**config.mk**
```make
export PLATFORM = asap7
export DESIGN_NAME = sram_rr_arbiter
export DESIGN_NICKNAME = d
export VERILOG_FILES = /design/src/rtl/sram_rr_arbiter.sv
export SDC_FILE = /design/constraint.sdc
export NUM_CORES = 1
export LEC_CHECK = 0
export BUFFER_PORTS_ARGS = -buffer_cell BUFx2_ASAP7_75t_R
export CAP_MARGIN = 5
export CORE_ASPECT_RATIO = 1.25
export CORE_MARGIN = 1
export CORE_UTILIZATION = 46
export CORNER = TC
export DETAILED_ROUTE_END_ITERATION = 7
export GPL_TIMING_DRIVEN = 0
export PLACE_DENSITY_LB_ADDON = 0.25
export SYNTH_ARGS = -nofsm -noshare
export SYNTH_HDL_FRONTEND = slang
export SYNTH_SLANG_ARGS = --single-unit
```
**constraint.sdc**
```tcl
# times in ps, capacitances in fF
create_clock -name hclk -period 380 [get_ports hclk]
set_clock_uncertainty 20 [all_clocks]
set_input_delay 95 -clock hclk [delete_from_list [all_inputs] [get_ports hclk]]
set_output_delay 95 -clock hclk [all_outputs]
set_load 0.5 [all_outputs]
```
**src/rtl/sram_rr_arbiter.sv**
```systemverilog
// Two-port round-robin arbiter in front of a single-port active-low SRAM macro.
// Supports locked bursts with a starvation cap and returns read data tagged to the issuing port.
module sram_rr_arbiter #(
  parameter int AW       = 12,
  parameter int DW       = 32,
  parameter int RD_LAT   = 1,
  parameter int MAX_HOLD = 8
) (
  input  logic          hclk,
  input  logic          hrst,
  input  logic          req0,
  input  logic          req1,
  input  logic          we0,
  input  logic          we1,
  input  logic          lock0,
  input  logic          lock1,
  input  logic [AW-1:0] addr0,
  input  logic [AW-1:0] addr1,
  input  logic [DW-1:0] wdata0,
  input  logic [DW-1:0] wdata1,
  output logic          gnt0,
  output logic          gnt1,
  output logic          rvalid0,
  output logic          rvalid1,
  output logic [DW-1:0] rdata0,
  output logic [DW-1:0] rdata1,
  output logic          sram_scn,
  output logic          sram_wen,
  output logic [AW-1:0] sram_a,
  output logic [DW-1:0] sram_d,
  input  logic [DW-1:0] sram_q,
  output logic [1:0]    dbg_lock_state
);

  localparam int HW = $clog2(MAX_HOLD + 1);

  typedef enum logic [1:0] {
    LOCK_NONE = 2'd0,
    LOCK_P0   = 2'd1,
    LOCK_P1   = 2'd2
  } lock_state_e;

  lock_state_e       lock_state;
  logic [HW-1:0]     hold_cnt;
  logic              last_gnt;
  logic              cap_hit;
  logic              grant_p0;
  logic              grant_p1;
  logic              rd_issue;
  logic              gnt_lock;
  logic              same_owner;
  logic [RD_LAT-1:0] pipe_vld;
  logic [RD_LAT-1:0] pipe_port;

  // Handshake: reqP with stable command fields is held until gntP is seen high;
  // the command is taken at the rising edge that ends the cycle in which gntP=1.
  always_comb begin
    grant_p0 = 1'b0;
    grant_p1 = 1'b0;
    cap_hit  = (hold_cnt >= HW'(MAX_HOLD));
    if (hrst) begin
      grant_p0 = 1'b0;
    end else if (lock_state == LOCK_P0 && req0 && !(req1 && cap_hit)) begin
      grant_p0 = 1'b1;
    end else if (lock_state == LOCK_P1 && req1 && !(req0 && cap_hit)) begin
      grant_p1 = 1'b1;
    end else if (req0 && req1) begin
      grant_p0 = last_gnt;
      grant_p1 = ~last_gnt;
    end else if (req0) begin
      grant_p0 = 1'b1;
    end else if (req1) begin
      grant_p1 = 1'b1;
    end
  end

  assign gnt0           = grant_p0;
  assign gnt1           = grant_p1;
  assign rd_issue       = (grant_p0 & ~we0) | (grant_p1 & ~we1);
  assign gnt_lock       = grant_p0 ? lock0 : lock1;
  assign same_owner     = (grant_p0 && lock_state == LOCK_P0) || (grant_p1 && lock_state == LOCK_P1);
  assign dbg_lock_state = lock_state;

  always_comb begin
    sram_scn = 1'b1;
    sram_wen = 1'b1;
    sram_a   = '0;
    sram_d   = '0;
    if (grant_p0) begin
      sram_scn = 1'b0;
      sram_wen = ~we0;
      sram_a   = addr0;
      sram_d   = wdata0;
    end else if (grant_p1) begin
      sram_scn = 1'b0;
      sram_wen = ~we1;
      sram_a   = addr1;
      sram_d   = wdata1;
    end
  end

  // A beat that changes owner restarts the count, so a capped port cannot
  // inherit the previous owner's hold budget.
  always_ff @(posedge hclk) begin
    if (hrst) begin
      last_gnt   <= 1'b1;
      lock_state <= LOCK_NONE;
      hold_cnt   <= '0;
    end else if (grant_p0 || grant_p1) begin
      last_gnt <= grant_p1;
      if (gnt_lock) begin
        lock_state <= grant_p0 ? LOCK_P0 : LOCK_P1;
        if (!same_owner) begin
          hold_cnt <= HW'(1);
        end else if (hold_cnt != {HW{1'b1}}) begin
          hold_cnt <= hold_cnt + HW'(1);
        end
      end else begin
        lock_state <= LOCK_NONE;
        hold_cnt   <= '0;
      end
    end else begin
      lock_state <= LOCK_NONE;
      hold_cnt   <= '0;
    end
  end

  always_ff @(posedge hclk) begin
    if (hrst) begin
      pipe_vld  <= '0;
      pipe_port <= '0;
      rvalid0   <= 1'b0;
      rvalid1   <= 1'b0;
      rdata0    <= '0;
      rdata1    <= '0;
    end else begin
      pipe_vld[0]  <= rd_issue;
      pipe_port[0] <= grant_p1;
      for (int i = 1; i < RD_LAT; i++) begin
        pipe_vld[i]  <= pipe_vld[i-1];
        pipe_port[i] <= pipe_port[i-1];
      end
      rvalid0 <= pipe_vld[RD_LAT-1] & ~pipe_port[RD_LAT-1];
      rvalid1 <= pipe_vld[RD_LAT-1] & pipe_port[RD_LAT-1];
      if (pipe_vld[RD_LAT-1] && !pipe_port[RD_LAT-1]) begin
        rdata0 <= sram_q;
      end
      if (pipe_vld[RD_LAT-1] && pipe_port[RD_LAT-1]) begin
        rdata1 <= sram_q;
      end
    end
  end

endmodule

```
**asap7_excerpts/config.mk**
```make
# Excerpt of asap7/config.mk
# A value set with ?= is a default, which the design's own settings replace.
export DONT_USE_CELLS          = *x1p*_ASAP7* *xp*_ASAP7*
export DONT_USE_CELLS          += SDF* ICG*
export PLACE_DENSITY ?= 0.60
export MIN_ROUTING_LAYER       ?= M2
export MIN_CLK_ROUTING_LAYER   ?= M4
export MAX_ROUTING_LAYER       ?= M7
```
**asap7_excerpts/tech.lef**
```lef
# Excerpt of asap7/lef/asap7_tech_1x_201209.lef
LAYER M1
  TYPE ROUTING ;
  DIRECTION VERTICAL ;
  PITCH 0.036 ;
  WIDTH 0.018 ;
END M1
LAYER M2
  TYPE ROUTING ;
  DIRECTION HORIZONTAL ;
  WIDTH 0.018 ;
  PITCH 0.045 0.036 ;
END M2
LAYER M3
  TYPE ROUTING ;
  DIRECTION VERTICAL ;
  PITCH 0.036 ;
  WIDTH 0.018 ;
END M3
LAYER M4
  TYPE ROUTING ;
  DIRECTION HORIZONTAL ;
  PITCH 0.048 ;
  WIDTH 0.024 ;
END M4
LAYER M5
  TYPE ROUTING ;
  DIRECTION VERTICAL ;
  PITCH 0.048 ;
  WIDTH 0.024 ;
END M5
LAYER M6
  TYPE ROUTING ;
  DIRECTION HORIZONTAL ;
  PITCH 0.064 ;
  WIDTH 0.032 ;
END M6
LAYER M7
  TYPE ROUTING ;
  DIRECTION VERTICAL ;
  PITCH 0.064 ;
  WIDTH 0.032 ;
  TYPE ROUTING ;
  DIRECTION VERTICAL ;
END M7
# Excerpt of asap7/lef/asap7sc7p5t_28_R_1x_220121a.lef
SITE asap7sc7p5t
  CLASS CORE ;
  SIZE 0.054 BY 0.270 ;
END asap7sc7p5t
```
**asap7_excerpts/setRC.tcl**
```tcl
# Excerpt of asap7/setRC.tcl
# kohm/um and fF/um, for estimates until the routed wires are extracted.
set_layer_rc -layer M2 -resistance 4.62311E-02 -capacitance 1.84542E-01
set_layer_rc -layer M3 -resistance 3.63251E-02 -capacitance 1.53955E-01
set_layer_rc -layer M4 -resistance 2.03083E-02 -capacitance 1.89434E-01
set_layer_rc -layer M5 -resistance 1.93005E-02 -capacitance 1.71593E-01
set_layer_rc -layer M6 -resistance 1.18619E-02 -capacitance 1.76146E-01
set_layer_rc -layer M7 -resistance 1.25311E-02 -capacitance 1.47030E-01
set_wire_rc -signal -resistance 3.23151E-02 -capacitance 1.73323E-01
set_wire_rc -clock -resistance 5.13971E-02 -capacitance 1.44549E-01
```
**asap7_excerpts/cells.lib**
```liberty
/* Parts of the Liberty data used for synthesis and timing (excerpt, values as in the source).
   Cells: for some kinds of gate, the type with the most instances after synthesis (run 1). Some
   cells of the worst setup path after synthesis (run 1) are included. Delay tables are given for
   some arcs of that path, cut to the rows and columns near its slews and loads. Where several
   tables fit an arc's edges, the slowest sets its delay; tables that set no delay on this path are
   left out. The other tables are samples, cut to their first index points. Units and nominal
   conditions, the same in each file, are given once. Everything else is left out. */
/* asap7/lib/NLDM/asap7sc7p5t_AO_RVT_TT_nldm_211120.lib.gz */
library (asap7sc7p5t_AO_RVT_TT_nldm_211120) {
  delay_model : table_lookup;
  capacitive_load_unit (1,ff);
  leakage_power_unit : "1pW";
  time_unit : "1ps";
  voltage_unit : "1V";
  input_threshold_pct_fall : 50;
  input_threshold_pct_rise : 50;
  nom_temperature : 25;
  nom_voltage : 0.7;
  output_threshold_pct_fall : 50;
  output_threshold_pct_rise : 50;
  slew_lower_threshold_pct_fall : 10;
  slew_lower_threshold_pct_rise : 10;
  slew_upper_threshold_pct_fall : 90;
  slew_upper_threshold_pct_rise : 90;
  operating_conditions (PVT_0P7V_25C) {
    process : 1;
    temperature : 25;
    voltage : 0.7;
  }
  lu_table_template (delay_template_7x7_x1) {
    variable_1 : input_net_transition;
    variable_2 : total_output_net_capacitance;
  }
  cell (AO32x1_ASAP7_75t_R) {
    area : 0.11664;
    leakage_power () {
      value : 118.948;
    }
    pin (Y) {
      direction : output;
      function : "(A1 * A2 * A3) + (B1 * B2)";
    }
    pin (A1) {
      direction : input;
      capacitance : 0.502399;
    }
    pin (A2) {
      direction : input;
      capacitance : 0.416872;
    }
    pin (A3) {
      direction : input;
      capacitance : 0.465327;
    }
    pin (B1) {
      direction : input;
      capacitance : 0.443051;
    }
    pin (B2) {
      direction : input;
      capacitance : 0.401133;
    }
  }
  cell (AO32x2_ASAP7_75t_R) {
    area : 0.13122;
    pin (Y) {
      direction : output;
      function : "(A1 * A2 * A3) + (B1 * B2)";
      timing () {
        related_pin : "B1";
        timing_sense : positive_unate;
        timing_type : combinational;
        when : "(A1 * A2 * !A3 * B2)";
        cell_rise (delay_template_7x7_x1) {
          index_1 ("5, 10, 20");
          index_2 ("1.44, 2.88");
          values ( \
            "28.1721, 32.6174", \
            "29.8177, 34.1495", \
            "32.9062, 37.3414" \
          );
        }
      }
    }
    pin (A1) {
      direction : input;
      capacitance : 0.508399;
    }
    pin (A2) {
      direction : input;
      capacitance : 0.416656;
    }
    pin (A3) {
      direction : input;
      capacitance : 0.463995;
    }
    pin (B1) {
      direction : input;
      capacitance : 0.444464;
    }
    pin (B2) {
      direction : input;
      capacitance : 0.401344;
    }
  }
  cell (AOI221x1_ASAP7_75t_R) {
    area : 0.20412;
    pin (Y) {
      direction : output;
      function : "(!A1 * !B1 * !C) + (!A1 * !B2 * !C) + (!A2 * !B1 * !C) + (!A2 * !B2 * !C)";
      timing () {
        related_pin : "A2";
        timing_sense : negative_unate;
        timing_type : combinational;
        when : "(A1 * B1 * !B2 * !C)";
        cell_rise (delay_template_7x7_x1) {
          index_1 ("20, 40");
          index_2 ("1.44, 2.88, 5.76");
          values ( \
            "22.3926, 30.7628, 47.4459", \
            "26.2308, 34.9643, 51.6449" \
          );
        }
      }
    }
    pin (A1) {
      direction : input;
      capacitance : 0.882277;
    }
    pin (A2) {
      direction : input;
      capacitance : 0.835462;
    }
    pin (B1) {
      direction : input;
      capacitance : 0.88196;
    }
    pin (B2) {
      direction : input;
      capacitance : 0.841105;
    }
    pin (C) {
      direction : input;
      capacitance : 0.869254;
    }
  }
}
/* asap7/lib/NLDM/asap7sc7p5t_INVBUF_RVT_TT_nldm_220122.lib.gz */
library (asap7sc7p5t_INVBUF_RVT_TT_nldm_211120) {
  lu_table_template (delay_template_7x7_x1) {
    variable_1 : input_net_transition;
    variable_2 : total_output_net_capacitance;
  }
  cell (BUFx12f_ASAP7_75t_R) {
    area : 0.26244;
    pin (Y) {
      direction : output;
      function : "A";
      timing () {
        related_pin : "A";
        timing_sense : positive_unate;
        timing_type : combinational;
        cell_rise (delay_template_7x7_x1) {
          index_1 ("5, 10, 20, 40");
          index_2 ("5.76, 11.52");
          values ( \
            "15.1862, 17.7752", \
            "16.961, 19.547", \
            "20.194, 22.7676", \
            "25.062, 27.7024" \
          );
        }
      }
    }
    pin (A) {
      direction : input;
      capacitance : 2.34288;
    }
  }
  cell (BUFx6f_ASAP7_75t_R) {
    area : 0.1458;
    pin (Y) {
      direction : output;
      function : "A";
      timing () {
        related_pin : "A";
        timing_sense : positive_unate;
        timing_type : combinational;
        cell_rise (delay_template_7x7_x1) {
          index_1 ("40, 80, 160");
          index_2 ("5.76, 11.52, 23.04");
          values ( \
            "27.1907, 31.4782, 39.4574", \
            "34.1041, 38.4662, 46.4557", \
            "43.3018, 47.886, 55.9021" \
          );
        }
      }
    }
    pin (A) {
      direction : input;
      capacitance : 1.20287;
    }
  }
  cell (INVx1_ASAP7_75t_R) {
    area : 0.04374;
    leakage_power () {
      value : 51.1588;
    }
    pin (Y) {
      direction : output;
      function : "!A";
    }
    pin (A) {
      direction : input;
      capacitance : 0.619928;
    }
  }
  cell (INVx3_ASAP7_75t_R) {
    area : 0.0729;
    pin (Y) {
      direction : output;
      function : "!A";
      timing () {
        related_pin : "A";
        timing_sense : negative_unate;
        timing_type : combinational;
        cell_fall (delay_template_7x7_x1) {
          index_1 ("5, 10");
          index_2 ("2.88, 5.76");
          values ( \
            "6.60537, 9.76791", \
            "8.34563, 11.4836" \
          );
        }
      }
    }
    pin (A) {
      direction : input;
      capacitance : 1.76686;
    }
  }
}
/* asap7/lib/NLDM/asap7sc7p5t_OA_RVT_TT_nldm_211120.lib.gz */
library (asap7sc7p5t_OA_RVT_TT_nldm_211120) {
  power_lut_template (power_template_7x7_x1) {
    variable_1 : input_transition_time;
    variable_2 : total_output_net_capacitance;
  }
  cell (OA211x2_ASAP7_75t_R) {
    area : 0.11664;
    leakage_power () {
      value : 158.446;
    }
    pin (Y) {
      direction : output;
      function : "(A1 * B * C) + (A2 * B * C)";
      internal_power () {
        related_pin : "C";
        when : "(!A1 * A2 * B)";
        rise_power (power_template_7x7_x1) {
          index_1 ("5, 10, 20");
          index_2 ("1.44, 2.88");
          values ( \
            "0.182451, 0.188444", \
            "0.18054, 0.186668", \
            "0.179179, 0.184837" \
          );
        }
      }
    }
    pin (A1) {
      direction : input;
      capacitance : 0.488092;
    }
    pin (A2) {
      direction : input;
      capacitance : 0.516908;
    }
    pin (B) {
      direction : input;
      capacitance : 0.393812;
    }
    pin (C) {
      direction : input;
      capacitance : 0.404454;
    }
  }
}
/* asap7/lib/NLDM/asap7sc7p5t_SEQ_RVT_TT_nldm_220123.lib */
library (asap7sc7p5t_SEQ_RVT_TT_nldm_220123) {
  power_lut_template (passive_power_template_7x1) {
    variable_1 : input_transition_time;
  }
  cell (DFFHQNx1_ASAP7_75t_R) {
    area : 0.2916;
    leakage_power () {
      value : 229.737;
    }
    pin (QN) {
      direction : output;
      function : "IQN";
    }
    pin (CLK) {
      direction : input;
      capacitance : 0.474736;
      internal_power () {
        when : "(!D * !QN)";
        fall_power (passive_power_template_7x1) {
          index_1 ("5, 10");
          values ( \
            "0.573837, 0.570405" \
          );
        }
      }
    }
    pin (D) {
      direction : input;
      capacitance : 0.558822;
    }
    ff (IQN,IQNN) {
      clocked_on : "CLK";
      next_state : "!D";
    }
  }
}
/* asap7/lib/NLDM/asap7sc7p5t_SIMPLE_RVT_TT_nldm_211120.lib.gz */
library (asap7sc7p5t_SIMPLE_RVT_TT_nldm_211120) {
  lu_table_template (delay_template_7x7_x1) {
    variable_1 : input_net_transition;
    variable_2 : total_output_net_capacitance;
  }
  cell (OR4x1_ASAP7_75t_R) {
    area : 0.10206;
    pin (Y) {
      direction : output;
      function : "(A) + (B) + (C) + (D)";
      timing () {
        related_pin : "D";
        timing_sense : positive_unate;
        timing_type : combinational;
        cell_fall (delay_template_7x7_x1) {
          index_1 ("5, 10");
          index_2 ("1.44, 2.88");
          values ( \
            "40.7448, 47.3437", \
            "41.7428, 48.3407" \
          );
        }
      }
    }
    pin (A) {
      direction : input;
      capacitance : 0.596175;
    }
    pin (B) {
      direction : input;
      capacitance : 0.551855;
    }
    pin (C) {
      direction : input;
      capacitance : 0.547777;
    }
    pin (D) {
      direction : input;
      capacitance : 0.567232;
    }
  }
}
```
Word-level counts from Yosys, hierarchy flattened

Index checks and enable logic that the tools add are counted.

Bits in registers: 75
Logic and storage cells: 69
Input port bits: 128
Output and inout bits: 116

Mux-type cells: 23
Eq/ne operators: 4
Magnitude comparators: 1
Reductions and logical operators: 18
Bitwise operators: 12
Add/sub/neg operators: 1

Operators with widths:

| cell                                                      | number |
|---|---|
| two-way mux 32 bit                                        | 2 |
| two-way mux 12 bit                                        | 2 |
| two-way mux 1 bit                                         | 18 |
| logical AND 1 bit                                         | 11 |
| inverter 1 bit                                            | 7 |
| adder 4 x 1 -> 4 bit (second input constant)              | 1 |
| AND 1 bit                                                 | 4 |
| greater-or-equal comparator 4 bit (second input constant) | 1 |
| inequality test 4 bit (second input constant)             | 1 |
| OR reduction 4 bit                                        | 1 |
| zero test 1 bit                                           | 3 |
| OR reduction 3 bit                                        | 1 |
| == test 2 x 1 -> 1 bit (second input constant)            | 1 |
| == test 2 bit (second input constant)                     | 1 |
| logical OR 1 bit                                          | 2 |
| two-way mux 2 bit                                         | 1 |
| inequality test 2 x 1 -> 1 bit (second input constant)    | 1 |
| bitwise OR 1 bit                                          | 1 |

Longest topological paths before layout

Gate-level depths: netlist (run 1).

Depth in word-level cells: 11
Gate-level depth with buffers: 6
Gate-level depth less buffers: 5

Worst setup path after synthesis (run 1)

No wires, ideal clock.

Path kind: input port to output port
Start point: input req1
End point: output sram_d[18]
Path buffers: 2
Data arrival time: 253.6 ps
Required time: 265.0 ps
Setup slack: 11.4 ps
Stages: 6
Cell sequence: INVx3 -> OR4x1 -> AOI221x1 -> BUFx6f -> BUFx12f -> AO32x2

Word-level cells in the longest chain between the ends: 8
Elaborated cells between the ends (all ways): 18
Classes of those cells: mux: 12; reduce/logical: 6

Ends and longest elaborated chain:

| what                   | line | text |
|---|---|---|
| start, declared        | 12   | `input logic req1,` |
| two-way mux 1 bit      | 72   | `end else if (req1) begin` |
| two-way mux 1 bit      | 70   | `end else if (req0) begin` |
| two-way mux 1 bit      | 67   | `end else if (req0 && req1) begin` |
| two-way mux 1 bit      | 65   | `end else if (lock_state == LOCK_P1 && req1 && !(req0 && cap_hit)) begin` |
| two-way mux 1 bit (*)  | 63   | `end else if (lock_state == LOCK_P0 && req0 && !(req1 && cap_hit)) begin` |
| two-way mux 1 bit (*)  | 61   | `if (hrst) begin` |
| net gnt1               | 22   | `output logic gnt1,` |
| two-way mux 32 bit (*) | 94   | `end else if (grant_p1) begin` |
| two-way mux 32 bit (*) | 89   | `if (grant_p0) begin` |
| end, declared          | 30   | `output logic [DW-1:0] sram_d,` |

Mark *: on every way through the listed nets, which the timed path passes. The rest lies on a longest branch.

Worst setup path after layout (run 1)

Start point: register hold_cnt[3]
End point: output sram_d[18]

Word-level cells in the longest chain between the ends: 9
Elaborated cells between the ends (all ways): 15
Classes of those cells: order compare: 1; mux: 8; reduce/logical: 6

Ends and longest elaborated chain:

| what                                  | line | text |
|---|---|---|
| start, declared                       | 44   | `logic [HW-1:0] hold_cnt;` |
| start signal, assigned                | 116  | `hold_cnt <= hold_cnt + HW'(1);` |
| greater-or-equal comparator 4 bit (*) | 60   | `cap_hit = (hold_cnt >= HW'(MAX_HOLD));` |
| logical AND 1 bit                     | 65   |  |
| zero test 1 bit                       | 65   |  |
| logical AND 1 bit                     | 65   |  |
| two-way mux 1 bit                     | 65   |  |
| two-way mux 1 bit                     | 63   |  |
| two-way mux 1 bit                     | 61   |  |
| two-way mux 32 bit                    | 94   |  |
| two-way mux 32 bit (*)                | 89   |  |

Mark *: on every way between the ends. The rest lies on a longest branch, timed or not.

The excerpt's cells in the synthesized netlist (run 1)

Instances and area:

| cell                          | number | total area (um^2) |
|---|---|---|
| DFFHQNx1                      | 75     | 21.870 |
| INVx1                         | 74     | 3.237 |
| OA211x2                       | 64     | 7.465 |
| AO32x1                        | 44     | 5.132 |
| AOI221x1                      | 2      | 0.408 |
| BUFx6f                        | 2      | 0.292 |
| OR4x1                         | 2      | 0.204 |
| BUFx12f                       | 1      | 0.262 |
| AO32x2                        | 1      | 0.131 |
| INVx3                         | 1      | 0.073 |
| types not in the excerpt (20) | 144    | 13.005 |
| all cells                     | 410    | 52.080 |

Worst setup path after synthesis (run 1), arc by arc

No wires, ideal clock.

Path kind: input port to output port
Input arrival: 95.0 ps

Arcs:

| cell     | arc     | edge in and out | input transition (ps) | load capacitance (fF) | cell delay (ps) |
|---|---|---|---|---|---|
| INVx3    | A to Y  | rise to fall    | 0.0                   | 4.01                  | 6.1 |
| OR4x1    | D to Y  | fall to fall    | 9.8                   | 2.52                  | 46.7 |
| AOI221x1 | A2 to Y | fall to rise    | 26.5                  | 2.80                  | 31.7 |
| BUFx6f   | A to Y  | rise to rise    | 46.1                  | 6.88                  | 29.1 |
| BUFx12f  | A to Y  | rise to rise    | 15.5                  | 5.11                  | 18.4 |
| AO32x2   | B1 to Y | rise to rise    | 9.0                   | 0.50                  | 26.6 |

Data arrival time: 253.6 ps
Required time: 265.0 ps
Setup slack: 11.4 ps

==> results of run 1 <==
report_power, final:
group | leakage [nW] | total, W | internal [W] | switching, W
clock network | 1.97 | 0.000148 | 0.0000729 | 0.0000754
logic | 55.5 | 0.000133 | 0.0000789 | 0.0000542
registers | 16.7 | 0.000255 | 0.000250 | 0.00000525
timing repair:
action / 4_1_cts / 5_1_grt
pin swaps: 17 / 10
resized for setup: 26 / 12
setup buffers: 10 / 1
gates cloned: 1 / 0
setup endpoints to repair: 47 / 48
routing by layer:
metal / up-vias / part of all wire (%) / track usage [%]
M7: - / 0 / 0
M6: 0 / 0 / 0
M5: 0 / 10 / 6.53
M4: 158 / 13 / 5.15
M3: 465 / 44 / 21.9
M2: 2642 / 33 / 23.2
M1: 1986 / - / -
cell families after synthesis:
kind of cell	count (synthesis)	synth area share (%)
AOI/OAI and AO/OA	159	34.6
buffers and inverters	116	12.8
DFF	75	42.0
and+or+nand+nor	60	10.6
worst register-to-register path: stages (launching register included):
cell	delay (ps)
DFFHQNx1	61
INVx2	15
BUFx3	21
OA21x2	25
OA31x2	33
BUFx6f	25
BUFx12f	19
AO22x1	32
AND4x2	38
state kept, by name (all words and copies together) (netlist names):
signal,cells
rvalid1,1
dbg_lock_state,2
rdata1,32
hold_cnt,4
last_gnt,1
rvalid0,1
pipe_vld,1
pipe_port,1
rdata0,32
layout make-up:
class	instances	area (um2)	area share, %
Buffer	39	3.43	4.51
Clock buffer	13	1.52	2.00
Clock inverter	1	0.0729	0.0961
Inverter	77	3.47	4.57
Multi-Input combinational cell	219	23.6	31.1
Sequential cell	75	21.9	28.8
Tap cell	86	2.51	3.30
Timing Repair Buffer	255	19.4	25.6
cell usage after synthesis (4+ instances only):
cell,instances,area share (%)
AND3x1,6,1.0
OA21x2,5,0.98
AO32x1,44,9.9
NOR2x1,4,0.67
AO21x1,34,5.7
OAI21x1,4,0.90
INVx1,74,6.2
AND2x2,4,0.67
NAND2x1,36,6.0
OA211x2,64,14
DFFHQNx1,75,42
BUFx2,33,4.6
per-stage QoR:
stage	area (um2)	utilization, %	std cells
2_1_floorplan	52.1	-	410
3_3_place_gp	72.3	65.9	739
3_5_place_dp	72.3	65.9	739
4_1_cts	75.5	68.8	764
5_1_grt	75.9	69.2	765
6_report	75.9	69.2	765
how the worst min path moves through the flow:
stage	startpoint	to	slack (ps)
4_1_cts	lock0	dbg_lock_state[0]$_SDFF_PP0_	32
5_1_grt	lock0	dbg_lock_state[0]$_SDFF_PP0_	30
3_3_place_gp	hold_cnt[2]$_SDFFE_PP0P_	hold_cnt[2]$_SDFFE_PP0P_	55
3_5_place_dp	hold_cnt[2]$_SDFFE_PP0P_	hold_cnt[2]$_SDFFE_PP0P_	56
6_report	lock0	dbg_lock_state[0]$_SDFF_PP0_	34
2_1_floorplan	hold_cnt[2]$_SDFFE_PP0P_	hold_cnt[2]$_SDFFE_PP0P_	53
==> run_results.csv, run 1 <==
group,metric,value,unit
clock_network,cts_hold_buf,0,
timing,drv_slew,0,
detailed_routing,via_per_inst,6.86,
floorplan,start_util,47.5,%
detailed_routing,drt_wl_total,1.57,mm
clock_network,cts_max_level,3,
critical_path,critPathMaxFanout,5,
critical_path,startpoint,"hold_cnt[3]$_SDFFE_PP0P_",
floorplan,core,110,um2
critical_path,crit_family,"compound AO/OA/AOI/OAI gates",
detailed_routing,drt_iter0_drc,164,
cells_and_area,n_fill_cell,607,
critical_path,cp.required,265,ps
floorplan,die_area,160,um2
timing,fin_crit,431,ps
timing,worst_slack,-51.3,ps
critical_path,rr_worst_depth,8,
cells_and_area,nets,804,
yosys,synth_warnings,1,
timing,hold_ws,33.6,ps
yosys,yosys_most_used_dff,"DFFHQNx1",
power_and_ir_drop,leakage,74.2,nW
critical_path,crit-reg2reg-launch,"dbg_lock_state[0]$_SDFF_PP0_",
place,gp_congestion,0.601,
critical_path,cp.buffers_inverters,3,
place,portBuffers,243,
critical_path,worst_setup_path_start_kind,"flop",
timing,setup_violations,47,
power_and_ir_drop,fin_total_pwr,0.000537,W
critical_path,path_class,"reg2out",
timing,worst_slew_margin_rel,81.8,%
detailed_routing,m2Wirelength,516,um
timing,tns,-2060,ps
clock_network,clk_pin_slew,23,ps
critical_path,arrival,316,ps
yosys,ys_ff_latch,75,
cells_and_area,antenna_cells,0,
floorplan,ios,244,
yosys,ys_types,30,
timing,timing_hold_violations_final,0,
global_route,grt_usage,11.5,%
power_and_ir_drop,peakVddDrop,3.39,mV
status,violations,"negative setup slack",
critical_path,r2r_end,"hold_cnt[1]$_SDFFE_PP0P_",
clock_network,clockBufferDepth,2,
flow_run,cap_violations,0,
yosys,synthesis.nets,538,
critical_path,crit_path_cell_trace,"AND2x2 -> OA21x2 -> OA31x2 -> BUFx6f -> BUFx12f -> AO32x2 -> BUFx3",
cells_and_area,drive_above_1_share,58.6,%
power_and_ir_drop,p_per_area,7070,nW/um2
yosys,avgSynthCellArea,0.127,um2
cells_and_area,final_common_cell,"BUFx2",
critical_path,reg2reg_slack,78,ps
timing,fmax,2320,MHz
global_route,grt_pass1_wl,2.42,mm
yosys,ys_seq_area_share,42.0,%
floorplan,dieWidth,11.5,um
clock_network,clock_latency,62,ps
place,dpl.hpwl,1.26,mm
yosys,syn_inst,410,
timing,min_period_over_period,114,%
critical_path,path_depth,7,
detailed_routing,wl_m4,197,um
timing,grt_setup_unrepaired,"yes",
timing,tightest_slew,58.4,ps
clock_network,cts_tree,"done",
place,post-place-ws,-52.3,ps
critical_path,end_kind,"output port",
floorplan,rows,43,
detailed_routing,vias,5251,
detailed_routing,wl_per_cell,2.05,um
status,status,"complete, but fails checks",
worst_hold_path,hold_path_depth,2,
clock_network,clockRootBuffer,"BUFx4",
clock_network,cts_sinks,75,
yosys,async_reset_ff_share,0,%
critical_path,cp_slowest_cell,"DFFHQNx2",
detailed_routing,detail-route-antenna-nets,0,
global_route,overflow,0,
detailed_routing,remaining_drc_errors,0,
detailed_routing,drtPass1Iterations,4,
cells_and_area,final_cell_mix,"BUFx2, DFFHQNx1, INVx1, OA211x2, AO32x1",
cells_and_area,area_growth,45.7,%
critical_path,cp_slowest_stage_delay,72,ps
global_route,grt_start_max_net_pins,12,
clock_network,cts_buffers,9,
worst_hold_path,hp-class,"in2reg",
detailed_routing,wl_m3,692,um
global_route,grt_pass1_vias,5064,
critical_path,crit_path_end,"sram_d[18]",
floorplan,die_h,13.9,um
yosys,netlist_area,52.1,um2
No activity file was read; power rests on OpenSTA's default activity.
==> run 2, diff against run 1 <==
--- a/config.mk
+++ b/config.mk
@@ -5,6 +5,7 @@
 export SDC_FILE = /design/constraint.sdc
 export NUM_CORES = 1
 export LEC_CHECK = 0
+export ABC_AREA = 1
 export BUFFER_PORTS_ARGS = -buffer_cell BUFx2_ASAP7_75t_R
 export CAP_MARGIN = 5
 export CORE_ASPECT_RATIO = 1.25
==> run_results.csv, run 2 <==
group,metric,value,unit
global_route,top_usage_layer,"M3",
global_route,grt_pass1_wl,2.30,mm
timing,setup_violations,48,
timing,worst_slack,-48.7,ps
clock_network,cts_max_level,3,
cells_and_area,multiInputGateArea,25.0,um2
cells_and_area,seq_area,21.9,um2
cells_and_area,area_growth,46.7,%
yosys,synth_commonest_cells,"INVx1, DFFHQNx1, OA211x2",
yosys,netlist_area,53.9,um2
place,gp_congestion,0.587,
power_and_ir_drop,leakage,78.2,nW
status,violations,"negative setup slack",
timing,worst_slew_margin_rel,81.0,%
timing,hold_ws,31.1,ps
timing,tightest_slew,60.8,ps
clock_network,clk_pin_slew,25,ps
critical_path,crit_path_cell_trace,"NAND2x2 -> BUFx6f -> OAI21x1 -> AOI21x1 -> BUFx6f -> BUFx6f -> AO22x2 -> BUFx2",
detailed_routing,vias,4939,
power_and_ir_drop,fin_total_pwr,0.000556,W
yosys,ys_seq_area_share,40.6,%
detailed_routing,drt_iter0_drc,147,
floorplan,rows,44,
yosys,yosysMostFrequentCell,"INVx1",
yosys,yosys_most_used_dff,"DFFHQNx1",
timing,drv_slew,0,
timing,grt_setup_unrepaired,"yes",
clock_network,clockBufferDepth,2,
timing,timing_hold_violations_final,0,
detailed_routing,via_per_inst,6.36,
yosys,ys_types,25,
status,status,"complete, but fails checks",
cells_and_area,reg.largest.list,"rdata0: 32 flops, rdata1: 32 flops, hold_cnt: 4 flops",
detailed_routing,detail-route-antenna-nets,0,
power_and_ir_drop,peakVddDrop,2.82,mV
global_route,overflow,0,
critical_path,reg2reg_slack,91,ps
place,dpl.hpwl,1.19,mm
floorplan,die_area,165,um2
place,portBuffers,242,
cells_and_area,final_common_cell,"BUFx2",
floorplan,ios,244,
timing,min_period_over_period,113,%
yosys,synth_warnings,1,
yosys,syn_inst,413,
power_and_ir_drop,p_per_area,7040,nW/um2
critical_path,cp_slowest_stage_delay,74,ps
global_route,grt_pass1_vias,5023,
cells_and_area,final_cell_mix,"BUFx2, INVx1, DFFHQNx1, OA211x2, BUFx3",
cells_and_area,utilization,69.2,%
global_route,grt_usage,10.8,%
cells_and_area,final_cell_area,79.0,um2
timing,tns,-2125,ps
detailed_routing,wl_per_cell,1.89,um
detailed_routing,drt_wl_total,1.47,mm
global_route,grt_util_m2,19.9,%
critical_path,end_kind,"output port",
cells_and_area,antenna_cells,0,
detailed_routing,drtPass1Iterations,4,
clock_network,cts_tree,"done",
critical_path,cp_slowest_cell,"DFFHQNx1",
yosys,synthTopCellsByArea,"DFFHQNx1, OA211x2, AO22x2",
global_route,grt.m3_usage,21.2,%
flow_run,cap_violations,0,
critical_path,worst_setup_path_start_kind,"flop",
floorplan,start_util,47.2,%
detailed_routing,remaining_drc_errors,0,
critical_path,arrival,314,ps
clock_network,clockRootBuffer,"BUFx4",
cells_and_area,drive_above_1_share,62.6,%
yosys,synth_top_area_share,40.6,%
critical_path,path_class,"reg2out",
global_route,grtUsagem4,6.48,%
floorplan,core,114,um2
place,placed_cell_area,74.1,um2
yosys,synthesis.nets,541,
timing,fmax,2330,MHz
yosys,ys_ff_latch,75,
timing,fin_crit,429,ps
critical_path,critPathMaxFanout,10,
yosys,avgSynthCellArea,0.130,um2
clock_network,cts_buffers,9,
clock_network,clock_latency,64,ps
floorplan,die_h,14.1,um
worst_hold_path,hp-class,"in2reg",
yosys,async_reset_ff_share,0,%
global_route,grt_start_max_net_pins,15,
cells_and_area,n_fill_cell,624,
yosys,yosys.area.top_type,"DFFHQNx1",
floorplan,dieWidth,11.7,um
critical_path,cp.required,265,ps
critical_path,cp_common_cell,"BUFx6f",
clock_network,cts_sinks,75,
cells_and_area,nets,812,
[run 2: area by class of cell]
cell class                 instances  area share (%)
buffer                            35            4.87
clock buffer                      10            1.42
clock inverter                     6           0.978
inverter                          83            4.74
multi-input combinational        220            31.6
sequential                        75            27.7
tap                               88            3.25
timing repair buffer             260            25.5
[run 2: logic make-up after synthesis]
| group | synth area share, % |
|---|---|
| and+or+nand+nor | 15.6 |
| buffers and inverters | 13.2 |
| AOI/OAI and AO/OA | 30.6 |
| DFF | 40.6 |
[run 2: per-stage QoR]
| step | instances | worst slack (ps) |
|---|---|---|
| after global routing | 777 | -59.7 |
| after floorplan | 413 | 6.14 |
| after CTS | 774 | -49.0 |
| final | 777 | -48.7 |
| after detailed placement | 743 | -45.7 |
| after global placement | 743 | -45.2 |
[run 2: report_power, final]
part | leakage, nW | switching, W | internal, W
logic | 59.5 | 0.0000584 | 0.0000852
clock network | 2.06 | 0.0000907 | 0.0000626
registers | 16.6 | 0.00000827 | 0.000251
total | 78.2 | 0.000157 | 0.000399
[run 2: final timing paths]
check                                                  start                     end  cells past startpoint
worst max register to register  dbg_lock_state[0]$_SDFF_PP0_   last_gnt$_SDFFE_PP1P_                      9
worst min-delay path                                    hrst      rvalid0$_SDFF_PP0_                      2
worst max-delay path            dbg_lock_state[0]$_SDFF_PP0_               sram_d[3]                      8
worst min register to register        rdata1[7]$_SDFFE_PP0P_  rdata1[7]$_SDFFE_PP0P_                      2
[run 2: repair_timing]
action | CTS | global route
endpoints found under the setup margin | 48 | 48
pin swaps | 17 | 10
cloned | 3 | 0
hold buffers | 0 | 0
setup buffers | 12 | 4
resized for setup | 58 | 3
[run 2: layer usage]
metal	routed length, um	share of wire, %	up-vias
M1	-	-	1943
M2	460	31	2432
M7	0	0	-
M3	672	46	421
M5	122	8.3	2
M4	212	14	141
M6	0	0	0
[run 2: critical path, delay by kind of cell (launching register included)]
kind | cells | cell delay (ps)
AND/OR/NAND/NOR | 1 | 29
flip-flops | 1 | 74
AO/OA/AOI/OAI | 3 | 57
buffers and inverters | 4 | 86
